<file path="src/rtl/bcd_counter_n.sv">
// bcd_counter_n: DIGITS-decade cascaded BCD up/down counter with parallel load,
// terminal count, cascade carry, sticky overflow and illegal-load flag.
//
// Build option: define BCD_COUNTER_DOWN_EN to honour up_down. When it is not
// defined the up_down port is present but ignored and the counter only counts up.
//
// Ports
//   clock       in   rising-edge clock
//   reset       in   asynchronous active-high reset
//   enable      in   count step request
//   up_down     in   1 = up, 0 = down (down only with BCD_COUNTER_DOWN_EN)
//   load        in   synchronous parallel load strobe (wins over enable)
//   load_value  in   4*DIGITS BCD load value, digit 0 in [3:0]
//   clear_ovf   in   synchronous clear of overflow (set wins on a tie)
//   digits      out  4*DIGITS current count, digit 0 in [3:0]
//   tc          out  terminal count for the current direction (combinational)
//   carry_out   out  tc & enable & ~load, cascade to a following counter
//   overflow    out  sticky wrap flag
//   load_error  out  one-cycle pulse after a load containing a digit above 9
module bcd_counter_n #(
  parameter int unsigned DIGITS = 4
) (
  input  logic                  clock,
  input  logic                  reset,
  input  logic                  enable,
  input  logic                  up_down,
  input  logic                  load,
  input  logic [4*DIGITS-1:0]   load_value,
  input  logic                  clear_ovf,
  output logic [4*DIGITS-1:0]   digits,
  output logic                  tc,
  output logic                  carry_out,
  output logic                  overflow,
  output logic                  load_error
);

  logic [4*DIGITS-1:0] r_digits;
  logic                r_overflow;
  logic                r_load_error;

  logic                w_up;
  logic                w_step;
  logic                w_all9;
  logic                w_all0;
  logic                w_tc;
  logic                w_load_bad;
  logic [4*DIGITS-1:0] w_load_clean;
  logic [4*DIGITS-1:0] w_next;
  logic                w_lower9;
  logic                w_lower0;

`ifdef BCD_COUNTER_DOWN_EN
  assign w_up = up_down;
`else
  assign w_up = 1'b1;
`endif

  // Load takes priority, so a step only happens without a load.
  assign w_step = enable & ~load;

  // Ripple through the decades: a decade moves only when every lower decade
  // is at its wrap value for the current direction.
  always_comb begin
    w_lower9     = 1'b1;
    w_lower0     = 1'b1;
    w_load_bad   = 1'b0;
    w_load_clean = '0;
    w_next       = r_digits;
    for (int k = 0; k < DIGITS; k++) begin
      if (load_value[4*k +: 4] > 4'd9) begin
        w_load_bad = 1'b1;
      end else begin
        w_load_clean[4*k +: 4] = load_value[4*k +: 4];
      end

      if (w_up) begin
        if (w_lower9) begin
          w_next[4*k +: 4] = (r_digits[4*k +: 4] == 4'd9) ? 4'd0 : r_digits[4*k +: 4] + 4'd1;
        end
      end else begin
        if (w_lower0) begin
          w_next[4*k +: 4] = (r_digits[4*k +: 4] == 4'd0) ? 4'd9 : r_digits[4*k +: 4] - 4'd1;
        end
      end

      w_lower9 = w_lower9 & (r_digits[4*k +: 4] == 4'd9);
      w_lower0 = w_lower0 & (r_digits[4*k +: 4] == 4'd0);
    end
    w_all9 = w_lower9;
    w_all0 = w_lower0;
  end

  assign w_tc = w_up ? w_all9 : w_all0;

  always_ff @(posedge clock or posedge reset) begin
    if (reset) begin
      r_digits     <= '0;
      r_overflow   <= 1'b0;
      r_load_error <= 1'b0;
    end else begin
      r_load_error <= load & w_load_bad;
      if (load) begin
        r_digits <= w_load_clean;
      end else if (enable) begin
        r_digits <= w_next;
      end
      // Set dominates clear when both happen on the same edge.
      if (w_step && w_tc) begin
        r_overflow <= 1'b1;
      end else if (clear_ovf) begin
        r_overflow <= 1'b0;
      end
    end
  end

  assign digits     = r_digits;
  assign tc         = w_tc;
  assign carry_out  = w_tc & w_step;
  assign overflow   = r_overflow;
  assign load_error = r_load_error;

endmodule

</file>
<file path="config.mk">
export PLATFORM = ihp-sg13g2
export DESIGN_NAME = bcd_counter_n
export DESIGN_NICKNAME = d
export VERILOG_FILES = /design/src/rtl/bcd_counter_n.sv
export SDC_FILE = /design/constraint.sdc
export NUM_CORES = 1
export LEC_CHECK = 0
export BUFFER_PORTS_ARGS = -buffer_cell sg13g2_buf_2
export CAP_MARGIN = 0
export CELL_PAD_IN_SITES_DETAIL_PLACEMENT = 1
export CELL_PAD_IN_SITES_GLOBAL_PLACEMENT = 1
export CORE_MARGIN = 25
export CORE_UTILIZATION = 42
export CTS_CLUSTER_DIAMETER = 100
export DETAILED_ROUTE_END_ITERATION = 12
export GPL_TIMING_DRIVEN = 0
export PLACE_DENSITY_LB_ADDON = 0.2
export SLEW_MARGIN = 25
export SYNTH_ARGS = -nofsm -noshare
export SYNTH_HDL_FRONTEND = slang
export SYNTH_SLANG_ARGS = --single-unit
export TNS_END_PERCENT = 50
</file>
<file path="constraint.sdc">
create_clock -name clock -period 1.8 [get_ports clock]
set_input_delay 0.09 -clock clock [delete_from_list [all_inputs] [get_ports clock]]
set_output_delay 0.09 -clock clock [all_outputs]
set_load 0.01 [all_outputs]
</file>
<file path="ihp-sg13g2_excerpts/config.mk">
# From ihp-sg13g2/config.mk (excerpt)
# A value set with ?= is a default, which the design's own settings replace.
export DONT_USE_CELLS += \
sg13g2_lgcp_1 \
sg13g2_sighold \
sg13g2_slgcp_1 \
sg13g2_dfrbp_2
export IO_PLACER_V ?= Metal2
export IO_PLACER_H ?= Metal3
export CORE_MARGIN ?= 17.5
export PLACE_DENSITY ?= 0.65
export MIN_ROUTING_LAYER    ?= Metal2
export MAX_ROUTING_LAYER    ?= Metal5
</file>
<file path="ihp-sg13g2_excerpts/tech.lef">
# From ihp-sg13g2/lef/sg13g2_tech.lef (excerpt)
LAYER Metal1
  TYPE ROUTING ;
  DIRECTION HORIZONTAL ;
  PITCH 0.42 ;
  WIDTH 0.16 ;
END Metal1
LAYER Metal2
  TYPE ROUTING ;
  DIRECTION VERTICAL ;
  PITCH 0.48 ;
  WIDTH 0.20 ;
END Metal2
LAYER Metal3
  TYPE ROUTING ;
  DIRECTION HORIZONTAL ;
  PITCH 0.42 ;
  WIDTH 0.20 ;
END Metal3
LAYER Metal4
  TYPE ROUTING ;
  DIRECTION VERTICAL ;
  PITCH 0.48 ;
  WIDTH 0.20 ;
END Metal4
LAYER Metal5
  TYPE ROUTING ;
  DIRECTION HORIZONTAL ;
  PITCH 0.42 ;
  WIDTH 0.20 ;
END Metal5
# From ihp-sg13g2/lef/sg13g2_stdcell.lef (excerpt)
SITE CoreSite
  CLASS CORE ;
  SIZE 0.48 BY 3.78 ;
END CoreSite
</file>
<file path="ihp-sg13g2_excerpts/setRC.tcl">
# From ihp-sg13g2/setRC.tcl (excerpt)
# Resistance in kohm and capacitance in pF, per um of wire. Final timing uses extracted values instead.
set_layer_rc -layer Metal2 -resistance 2.53519E-03 -capacitance 1.69121E-04
set_layer_rc -layer Metal3 -resistance 1.54329E-03 -capacitance 1.82832E-04
set_layer_rc -layer Metal4 -resistance 6.31424E-04 -capacitance 1.66454E-04
set_layer_rc -layer Metal5 -resistance 6.84051E-04 -capacitance 8.57431E-05
set_wire_rc -signal -resistance 2.07259E-03 -capacitance 1.73072E-04
set_wire_rc -clock -resistance 2.48603E-03 -capacitance 1.44812E-04
</file>
<file path="ihp-sg13g2_excerpts/cells.lib">
/* Excerpt of the cell library that the flow read, with its values unchanged. Cells: for some kinds
   of gate, the type with the most total area after synthesis of the first run. It also covers part
   of the worst setup path after synthesis of the first run. Some of that path's arcs have their
   delay table, with only the index points near the path's slews and loads. Everything else is left
   out. */
/* ihp-sg13g2/lib/sg13g2_stdcell_typ_1p20V_25C.lib */
library (sg13g2_stdcell_typ_1p20V_25C) {
  delay_model : table_lookup;
  capacitive_load_unit (1,pf);
  leakage_power_unit : "1pW";
  time_unit : "1ns";
  voltage_unit : "1V";
  nom_temperature : 25;
  nom_voltage : 1.2;
  operating_conditions (sg13g2_stdcell_typ_1p20V_25C) {
    process : 1;
    temperature : 25;
    voltage : 1.2;
  }
  lu_table_template (TIMING_DELAY_7x7ds1) {
    variable_1 : input_net_transition;
    variable_2 : total_output_net_capacitance;
  }
  cell (sg13g2_dfrbpq_1) {
    area : 48.9888;
    cell_leakage_power : 510.516;
    pin (Q) {
      direction : "output";
      function : "IQ";
      timing () {
        related_pin : "CLK";
        timing_sense : non_unate;
        timing_type : rising_edge;
        cell_fall (TIMING_DELAY_7x7ds1) {
          index_1 ("0.0186, 0.0966, 0.174");
          index_2 ("0.0234, 0.039");
          values ( \
            "0.209118, 0.243731", \
            "0.246853, 0.281603", \
            "0.272107, 0.306819" \
          );
        }
      }
    }
    pin (CLK) {
      direction : "input";
      capacitance : 0.00276968;
    }
    pin (D) {
      direction : "input";
      capacitance : 0.00141962;
    }
    pin (RESET_B) {
      direction : "input";
      capacitance : 0.00508666;
    }
    ff (IQ,IQN) {
      clear : "RESET_B'";
      clocked_on : "CLK";
      next_state : "D";
    }
  }
  cell (sg13g2_mux2_1) {
    area : 18.144;
    cell_leakage_power : 246.339;
    pin (X) {
      direction : "output";
      function : "(!S*A0)+(S*A1)";
    }
    pin (A0) {
      direction : "input";
      capacitance : 0.00278055;
    }
    pin (A1) {
      direction : "input";
      capacitance : 0.00288461;
    }
    pin (S) {
      direction : "input";
      capacitance : 0.00505031;
    }
  }
  cell (sg13g2_nand2b_1) {
    area : 9.072;
    pin (Y) {
      direction : "output";
      function : "!(!A_N*B)";
      timing () {
        related_pin : "A_N";
        timing_sense : positive_unate;
        timing_type : combinational;
        cell_rise (TIMING_DELAY_7x7ds1) {
          index_1 ("0.0966, 0.174");
          index_2 ("0.001, 0.0234");
          values ( \
            "0.0854411, 0.151485", \
            "0.106475, 0.173123" \
          );
        }
      }
    }
    pin (A_N) {
      direction : "input";
      capacitance : 0.00224218;
    }
    pin (B) {
      direction : "input";
      capacitance : 0.00302537;
    }
  }
  cell (sg13g2_nand3_1) {
    area : 9.072;
    cell_leakage_power : 87.1848;
    pin (Y) {
      direction : "output";
      function : "!(A*B*C)";
    }
    pin (A) {
      direction : "input";
      capacitance : 0.00287977;
    }
    pin (B) {
      direction : "input";
      capacitance : 0.00300949;
    }
    pin (C) {
      direction : "input";
      capacitance : 0.00297917;
    }
  }
  cell (sg13g2_nand4_1) {
    area : 10.8864;
    pin (Y) {
      direction : "output";
      function : "!(A*B*C*D)";
      timing () {
        related_pin : "C";
        timing_sense : negative_unate;
        timing_type : combinational;
        cell_fall (TIMING_DELAY_7x7ds1) {
          index_1 ("0.0966, 0.174, 0.3294");
          index_2 ("0.001, 0.0234");
          values ( \
            "0.10484, 0.287102", \
            "0.122763, 0.31317", \
            "0.149237, 0.359991" \
          );
        }
      }
    }
    pin (A) {
      direction : "input";
      capacitance : 0.00287103;
    }
    pin (B) {
      direction : "input";
      capacitance : 0.00301034;
    }
    pin (C) {
      direction : "input";
      capacitance : 0.00302907;
    }
    pin (D) {
      direction : "input";
      capacitance : 0.00299934;
    }
  }
  cell (sg13g2_nor3_2) {
    area : 16.3296;
    pin (Y) {
      direction : "output";
      function : "!(A+B+C)";
      timing () {
        related_pin : "C";
        timing_sense : negative_unate;
        timing_type : combinational;
        cell_rise (TIMING_DELAY_7x7ds1) {
          index_1 ("0.0966, 0.174");
          index_2 ("0.001, 0.0468, 0.078");
          values ( \
            "0.0695274, 0.282839, 0.420789", \
            "0.0837911, 0.313448, 0.451341" \
          );
        }
      }
    }
    pin (A) {
      direction : "input";
      capacitance : 0.00575969;
    }
    pin (B) {
      direction : "input";
      capacitance : 0.0057518;
    }
    pin (C) {
      direction : "input";
      capacitance : 0.00557185;
    }
  }
  cell (sg13g2_nor4_2) {
    area : 21.7728;
    pin (Y) {
      direction : "output";
      function : "!(A+B+C+D)";
      timing () {
        related_pin : "A";
        timing_sense : negative_unate;
        timing_type : combinational;
        cell_rise (TIMING_DELAY_7x7ds1) {
          index_1 ("0.0186, 0.0966");
          index_2 ("0.001, 0.0468, 0.078");
          values ( \
            "0.111204, 0.386114, 0.570494", \
            "0.13666, 0.41212, 0.597162" \
          );
        }
      }
    }
    pin (A) {
      direction : "input";
      capacitance : 0.00575888;
    }
    pin (B) {
      direction : "input";
      capacitance : 0.00571716;
    }
    pin (C) {
      direction : "input";
      capacitance : 0.00567206;
    }
    pin (D) {
      direction : "input";
      capacitance : 0.00553397;
    }
  }
  cell (sg13g2_o21ai_1) {
    area : 9.072;
    cell_leakage_power : 126.64;
    pin (Y) {
      direction : "output";
      function : "!((A1+A2)*B1)";
    }
    pin (A1) {
      direction : "input";
      capacitance : 0.00337155;
    }
    pin (A2) {
      direction : "input";
      capacitance : 0.0033406;
    }
    pin (B1) {
      direction : "input";
      capacitance : 0.00320963;
    }
  }
  cell (sg13g2_or2_1) {
    area : 9.072;
    pin (X) {
      direction : "output";
      function : "(A+B)";
      timing () {
        related_pin : "A";
        timing_sense : positive_unate;
        timing_type : combinational;
        cell_fall (TIMING_DELAY_7x7ds1) {
          index_1 ("0.0186, 0.0966");
          index_2 ("0.001, 0.0234");
          values ( \
            "0.0927283, 0.157376", \
            "0.122088, 0.187558" \
          );
        }
      }
    }
    pin (A) {
      direction : "input";
      capacitance : 0.00246875;
    }
    pin (B) {
      direction : "input";
      capacitance : 0.00229712;
    }
  }
}
</file>
Cells and area after synthesis of the first run, for the excerpt's cell types
- cells by type (cell type ; number ; area (um2)):
    dfrbpq_1 ; 18 ; 881.8
    o21ai_1 ; 16 ; 145.2
    nand3_1 ; 14 ; 127.0
    nand4_1 ; 9 ; 98.0
    mux2_1 ; 4 ; 72.6
    nand2b_1 ; 8 ; 72.6
    nor3_2 ; 2 ; 32.7
    nor4_2 ; 1 ; 21.8
    or2_1 ; 1 ; 9.1
    other types (18) ; 67 ; 642.2
    all cells ; 140 ; 2102.8

Worst setup path after synthesis of the first run, arc by arc
OpenSTA, ideal clock, no wires.
- path kind: reg-to-reg
- clock arrival at the launching flip-flop: 0.0000 ns
- arcs (cell type ; timing arc ; transitions ; input transition (ns) ; fanout ; load (pF) ; arc delay (ns)):
    dfrbpq_1 ; CLK to Q ; rise to fall ; 0.0000 ; 8 ; 0.0287 ; 0.2118
    or2_1 ; A to X ; fall to fall ; 0.0944 ; 2 ; 0.0117 ; 0.1524
    nor4_2 ; A to Y ; fall to rise ; 0.0539 ; 3 ; 0.0094 ; 0.1730
    nand4_1 ; C to Y ; rise to fall ; 0.1451 ; 2 ; 0.0082 ; 0.1764
    nor3_2 ; C to Y ; fall to rise ; 0.1340 ; 2 ; 0.0123 ; 0.1309
    nand2b_1 ; A_N to Y ; rise to rise ; 0.1270 ; 1 ; 0.0014 ; 0.0949
- data arrival time: 0.9395 ns
- data required time: 1.6830 ns
- path slack: 0.7435 ns

==> results of run 1 <==
## per-layer routing
metal | vias up | part of all wire | GRT usage
Metal5 | - | 0 | 0
Metal2 | 558 | 0.58 | 0.149
Metal1 | 615 | - | -
Metal3 | 16 | 0.41 | 0.0766
Metal4 | 0 | 0.015 | 0
## how the worst min path moves through the flow
stage                        startpoint  depth (start not counted)               endpoint  slack [ps]
after global placement    load_value[4]                          3  digits[4]$_DFFE_PP0P_         260
after CTS                 load_value[4]                          3  digits[4]$_DFFE_PP0P_          60
after floorplan           load_value[0]                          2  digits[0]$_DFFE_PP0P_         190
after global routing      load_value[4]                          3  digits[4]$_DFFE_PP0P_          60
after detailed placement  load_value[0]                          3  digits[0]$_DFFE_PP0P_         260
final                     load_value[0]                          3  digits[0]$_DFFE_PP0P_          70
## power by group through the flow
stage	clock [mW]	sequential, mW	combinational (mW)
after global routing	0.234	0.616	0.170
after detailed placement	0	0.617	0.155
after global placement	0	0.615	0.148
final	0.210	0.611	0.154
after floorplan	0	0.618	0.0775
after CTS	0.211	0.611	0.156
## cells in the mapped netlist, types with 2 or more instances
cell,n
nor2_1,6
or4_1,3
mux2_1,4
buf_1,3
o21ai_1,16
a21oi_1,3
and2_1,3
nor3_2,2
a22oi_1,2
xor2_1,4
inv_1,9
nand2b_1,8
dfrbpq_1,18
nand3b_1,6
xnor2_1,4
nand4_1,9
nand3_1,14
nor2b_1,7
nand2_2,2
nand2_1,10
## metrics by stage
stage          cells  power (mW)   util
6_report         193       0.975  0.544
4_1_cts          193       0.979  0.544
3_3_place_gp     180       0.763  0.517
5_1_grt          193        1.02  0.544
2_1_floorplan    140       0.696      -
3_5_place_dp     186       0.772  0.526
## logic make-up after synthesis
family,after synthesis
xor+xnor,8
flops,18
simple gates,76
buf+inv,12
compound gates,22
mux,4
## sequential cells by signal, indices dropped and copies added (netlist names)
signal and count:
digits 16, load_error 1, overflow 1
## worst max-delay path, stage by stage, from the launching register on
cell and delay (ps):
dfrbpq_1 240, or2_1 160, nor4_2 210, nand4_1 220, nor3_2 120, buf_2 120
## layout make-up
type                    count  share of cell area
multi-input cells         110               0.444
flip-flops and latches     18               0.340
repair buffers             46               0.157
clock buffers               5              0.0280
inverters                   9              0.0189
plain buffers               3             0.00840
clock inverters             2             0.00420
==> metrics.yaml, run 1 <==
syn_inst: 140
cts.htree.levels: 2
synth_top_area_frac: 0.419
synth_nets: 162
clk_pin_slew_ps: 40
port_buffers: 40
wirelength_mm: 5.45
ff_latch_area_sq_um: 882
ctsHoldBuffers: 0
ant_nets: 0
synth_xor_area_frac: 0.0552
post_cts_resize_count: 0
critPathMaxFanout: 8
synth.distinct_cells: 27
seq_power_share: 0.627
drt_iter0_markers: 65
crit_path_end: "carry_out"
critPathLaunch: "digits[5]$_DFFE_PP0P_"
muxShareOfSynthArea: 0.0345
n_tap_cell: 0
r2r-end: "digits[10]$_DFFE_PP0P_"
synth_flop_cell: "dfrbpq_1"
finalSetupTns_ps: 0
initial_utilization: 0.441
grt_usage: 0.0542
reg2reg_slack_ps: 600
wire_per_inst_um: 28.2
multi_input_area_sq_mm: 0.00115
whs_ps: 67.4
hpwl_mm: 4.34
fin_skew_ps: 5.02
cts_tree: "done"
fin_nets: 215
switchingPower_mw: 0.214
fp.coreArea_sq_mm: 0.00477
grt_overflow_total: 0
place_congestion: 0.526
drcViolationCount: 0
die_w_um: 121
drive_gt1_frac: 0.269
clk_path_buf_depth: 2
worst_ep_arrival_time_ps: 1250
yosysTopAreaCell: "dfrbpq_1"
std_cell_rows: 18
final_area_sq_mm: 0.00259
placed_cell_area_sq_mm: 0.00251
layout_commonest_cell: "buf_2"
p_per_area_mw_per_mm2: 376
ir_drop_mv: 2.06
rsz0062_at_grt: "false"
r2r_start: "digits[2]$_DFFE_PP0P_"
yosys.area_share.simple: 0.359
grt_antenna_before_repair: 0
viasPerCell: 6.16
drv_slew: 0
p_leak_nw: 126
synth_comb_area_leader: "simple AND/OR/NAND/NOR gates"
fmax_mhz: 747
setup_viol: 0
hp-class: "primary input to register"
fillerInstances: 359
drv_fanout: 0
finalWorstSetupSlack_ps: 460
pre_cts_slack_ps: 605
grt_pass1_wl_mm: 8.36
vias: 1189
final_cell_mix: "40 x buf_2, 18 x dfrbpq_1, 16 x o21ai_1"
ys_warn_count: 1
synth_compound_area_frac: 0.0983
dieArea_sq_mm: 0.0146
ys_seq_area_frac: 0.419
grt_max_degree: 9
period_share: 0.744
outcome: "completed"
wl_metal3_mm: 2.22
p_int_mw: 0.760
relSlewSlack: 0.901
worst_setup_path_end_kind: "output pin"
antenna_cells: 0
clock_latency_ps: 190
synth_seq_cells: 18
hold_viol_final: 0
routed-wl-metal4_um: 80
cts.sinks: 18
p_clk_frac: 0.215
area_growth_pct: 23.3
start_kind: "register"
post-route-min-period_ps: 1340
grt_pass1_vias: 1247
cts_setup_buffers: 0
drtPass1Iterations: 4
syn_area_per_cell_sq_um: 15.0
cts-root-buf: "buf_4"
switching_share: 0.220
drv_cap: 0
r2r_cells: 6
worst_pin_slew_ps: 249
ios: 42
p_comb_frac: 0.158
synth_area_leaders: "dfrbpq_1 42%, o21ai_1 6.9%, nand3_1 6.0%"
die_y_um: 121
worst_ep_required_time_ps: 1710
wl_metal2_mm: 3.15
critPathKind: "register to output pin"
cts_made_buffers: 5
netlist_area_sq_mm: 0.00210
Note: power is estimated with default switching activity, not from simulation.
==> run 2: changes to the inputs <==
- CORE_UTILIZATION: 42 -> 35
- clock period: 1.8 -> 1.2 ns (I/O delays scaled with it)
==> metrics.yaml, run 2 (synthesis results as in run 1) <==
hold_viol_final: 0
worst_ep_required_time_ps: 1140
worst_pin_slew_ps: 261
grt_overflow_total: 0
die_y_um: 128
switchingPower_mw: 0.320
relSlewSlack: 0.896
drt_iter0_markers: 70
port_buffers: 40
vias: 1228
die_w_um: 128
final_cell_mix: "41 x buf_2, 20 x buf_1, 16 x o21ai_1"
critPathLaunch: "digits[6]$_DFFE_PP0P_"
post-route-min-period_ps: 1190
wire_per_inst_um: 29.2
antenna_cells: 0
grt_max_degree: 9
outcome: "completed"
wirelength_mm: 6.01
grt_antenna_before_repair: 0
final_util: 0.471
ctsHoldBuffers: 0
seq_power_share: 0.624
routed-wl-metal4_um: 87
clk_pin_slew_ps: 40
clock_latency_ps: 190
drcViolationCount: 0
critPathMaxFanout: 2
top_layer: "Metal4"
n_tap_cell: 0
ios: 42
drive_gt1_frac: 0.311
cts-root-buf: "buf_4"
clk_path_buf_depth: 2
grt_pass1_vias: 1286
p_clk_frac: 0.204
hp-class: "primary input to register"
p_leak_nw: 182
period_share: 0.993
start_kind: "register"
fp.coreArea_sq_mm: 0.00581
drtPass1Iterations: 4
cts_made_buffers: 5
worst_setup_path_end_kind: "output pin"
setup_viol: 0
drv_slew: 0
worst_ep_arrival_time_ps: 1130
r2r_start: "digits[6]$_DFFE_PP0P_"
ir_drop_mv: 3.64
hpwl_mm: 4.76
p_int_mw: 1.16
final_area_sq_mm: 0.00273
grt_usage: 0.0512
cts.htree.levels: 2
drv_fanout: 0
p_comb_frac: 0.172
cts_tree: "done"
largest_reg_flops: 16
p_per_area_mw_per_mm2: 541
drv_cap: 0
std_cell_rows: 20
switching_share: 0.216
fin_nets: 228
dieArea_sq_mm: 0.0163
fin_skew_ps: 3.59
viasPerCell: 5.96
wl_metal2_mm: 3.22
grt_pass1_wl_mm: 8.97
critPathKind: "register to output pin"
wl_metal3_mm: 2.69
placed_cell_area_sq_mm: 0.00251
rsz0062_at_grt: "true"
ant_nets: 0
hold_start: "load_value[4]"
cts.sinks: 18
fmax_mhz: 839
initial_utilization: 0.362
layout_commonest_cell: "buf_2"
area_growth_pct: 29.9
place_congestion: 0.501
## run 2: changes by cell type in the layout (fill, tap and decap cells not counted), sizes merged
cell and delta:
buf +13
## run 2: path summary, 6_finish.rpt
| kind | end | slack [ps] | cells after the start |
|---|---|---|---|
| min in group asynchronous | digits[2]$_DFFE_PP0P_ | 160 | 2 |
| max in group asynchronous | digits[14]$_DFFE_PP0P_ | 430 | 4 |
| setup reg to reg | digits[14]$_DFFE_PP0P_ | 70 | 7 |
| hold / removal | digits[4]$_DFFE_PP0P_ | 40 | 3 |
| setup / recovery | carry_out | 8 | 5 |
| hold reg to reg | overflow$_DFFE_PP0P_ | 320 | 2 |
## run 2: final cells by class
cell class | count | area [sq um]
Sequential cell | 18 | 894
Clock buffer | 5 | 72.6
Timing Repair Buffer | 59 | 519
Clock inverter | 2 | 10.9
Inverter | 9 | 49.0
Multi-Input combinational cell | 110 | 1160
Fill cell | 439 | 3070
Buffer | 3 | 21.8
## run 2: power groups by stage
stage	Combinational [mW]	Clock [mW]	Sequential, mW
2_1_floorplan	0.116	0	0.928
3_3_place_gp	0.224	0	0.925
3_5_place_dp	0.236	0	0.929
4_1_cts	0.238	0.310	0.924
5_1_grt	0.285	0.335	0.927
6_report	0.255	0.302	0.922
## run 2: critical path: stages, from the launching register on
cell and delay, ps:
dfrbpq_2 190, or2_1 120, nor4_2 180, nand4_1 210, nor3_2 130, buf_2 110
## run 2: per-stage QoR
stage               setup slack (ps)  setup TNS (ps)  hold slack (ps)  instances  power, mW
global placement                11.1               0              230        180       1.15
floorplan                        144               0              159        140       1.04
detailed placement             -26.4           -50.7              236        186       1.16
CTS                            -13.8           -16.8             34.9        195       1.47
finish                          7.87               0             41.9        206       1.48
global route                   -71.5            -118             40.5        206       1.55
## run 2: layer usage
| metal | up-vias | track usage |
|---|---|---|
| Metal2 | 565 | 0.125 |
| Metal5 | - | 0 |
| Metal4 | 0 | 0.000291 |
| Metal1 | 642 | - |
| Metal3 | 21 | 0.0845 |
## run 2: repair_timing
item	CTS	global route
hold endpoints to repair	0	0
setup buffers	2	11
setup endpoints to repair	6	9
pin swaps	2	6
resized for setup	5	8
==> run 3: changes to the inputs <==
- CORE_UTILIZATION: 35 -> 39
- clock period: 1.2 -> 1.3 ns (I/O delays scaled with it)
==> metrics.yaml, run 3 (synthesis results as in run 1) <==
antenna_cells: 0
post-route-min-period_ps: 1230
r2r_cells: 5
ant_nets: 0
finalWorstSetupSlack_ps: 68.6
reg2reg_slack_ps: 150
critPathBufInv: 1
critPathKind: "register to output pin"
drcViolationCount: 0
pre_cts_slack_ps: 110
fillerInstances: 386
cts-root-buf: "buf_4"
cts_tree: "done"
drv_slew: 0
port_buffers: 40
vias: 1187
ir_drop_mv: 1.51
cts.htree.levels: 2
r2r_start: "digits[5]$_DFFE_PP0P_"
dieArea_sq_mm: 0.0152
clock_latency_ps: 200
period_share: 0.947
wl_metal3_mm: 2.58
slowest_delay_ps: 210
routed-wl-metal4_um: 31
grt_antenna_before_repair: 0
ios: 42
n_tap_cell: 0
grt_overflow_total: 0
initial_utilization: 0.401
drv_cap: 0
clk_pin_slew_ps: 40
p_total_mw: 1.36
place_congestion: 0.500
finalSetupTns_ps: 0
std_cell_rows: 19
critPathMaxFanout: 5
viasPerCell: 6.09
grt_usage: 0.0517
drt_iter0_markers: 80
final_area_sq_mm: 0.00263
worst_ep_arrival_time_ps: 1170
grt_max_degree: 9
fin_skew_ps: 4.78
die_y_um: 123
cts_made_buffers: 5
p_leak_nw: 157
hpwl_mm: 4.52
grt_pass1_wl_mm: 8.68
hold_viol_final: 0
start_kind: "register"
crit_chain: "nand2b_2 > nor4_2 > nand4_1 > nor3_2 > buf_2"
final_cell_mix: "41 x buf_2, 16 x o21ai_1, 15 x dfrbpq_1"
wl_metal2_mm: 3.03
hp-class: "primary input to register"
largest_reg_flops: 16
placed_cell_area_sq_mm: 0.00251
drtPass1Iterations: 4
relSlewSlack: 0.891
p_per_area_mw_per_mm2: 518
drv_fanout: 0
cts.sinks: 18
grt_pass1_vias: 1304
wire_per_inst_um: 28.9
r2r-end: "digits[15]$_DFFE_PP0P_"
worst_ep_required_time_ps: 1240
fin_nets: 217
cp_slowest_cell: "dfrbpq_1"
die_w_um: 123
wirelength_mm: 5.64
holdPathStages: 3
layout_commonest_cell: "buf_2"
area_growth_pct: 24.8
clk_path_buf_depth: 2
worst_setup_path_end_kind: "output pin"
setup_viol: 0
fmax_mhz: 812
worst_pin_slew_ps: 273
fp.coreArea_sq_mm: 0.00524
hold_start: "load_value[12]"
hold_end: "digits[12]$_DFFE_PP0P_"
rsz0062_at_grt: "true"
outcome: "completed"
drive_gt1_frac: 0.297
crit_family: "simple AND/OR/NAND/NOR gates"
[run 3: how the worst max path moves through the flow]
| stage | cells after the start | start | slack [ps] | endpoint |
|---|---|---|---|---|
| after floorplan | 5 | digits[5]$_DFFE_PP0P_ | 240 | overflow$_DFFE_PP0P_ |
| after global placement | 5 | digits[2]$_DFFE_PP0P_ | 130 | digits[9]$_DFFE_PP0P_ |
| after detailed placement | 6 | digits[2]$_DFFE_PP0P_ | 110 | digits[10]$_DFFE_PP0P_ |
| after CTS | 5 | digits[5]$_DFFE_PP0P_ | 10 | carry_out |
| after global routing | 5 | digits[9]$_DFFE_PP0P_ | -30 | carry_out |
| final | 5 | digits[10]$_DFFE_PP0P_ | 70 | carry_out |
[run 3: layer usage]
layer   part of all wire  track usage
Metal2              0.54        0.129
Metal3              0.46       0.0829
Metal4            0.0055            0
Metal5                 0            0
[run 3: what timing repair did]
action,4_1_cts,5_1_grt
resized for setup,0,6
hold buffers,0,0
setup buffers,0,2
endpoints found under the setup margin,0,3
[run 3: stage by stage]
| stage | utilization | cells | hold WS, ps |
|---|---|---|---|
| after floorplan | - | 140 | 164 |
| after global placement | 0.471 | 180 | 233 |
| after detailed placement | 0.479 | 186 | 240 |
| after CTS | 0.495 | 193 | 34.9 |
| after global routing | 0.501 | 195 | 42.2 |
| final | 0.501 | 195 | 35.1 |
[run 3: area by class of cell]
cell class,instances,area (sq um),share of cell area
buffer,3,21.8,0.00829
clock buffer,5,72.6,0.0276
clock inverter,2,10.9,0.00415
inverter,9,49.0,0.0187
multi-input combinational,110,1160,0.442
sequential,18,887,0.338
timing repair buffer,48,423,0.161
[run 3: where the power goes]
group / internal (mW) / total (mW) / switching [mW]
clock: 0.146 / 0.294 / 0.148
combinational: 0.103 / 0.215 / 0.111
sequential: 0.808 / 0.851 / 0.0425
total: 1.06 / 1.36 / 0.302
[run 3: worst register-to-register path: stages, from the launching register on]
cell and delay (ps):
dfrbpq_1 240, or2_1 160, nor2_2 150, nand4_1 230, mux2_1 190, nand3_1 70
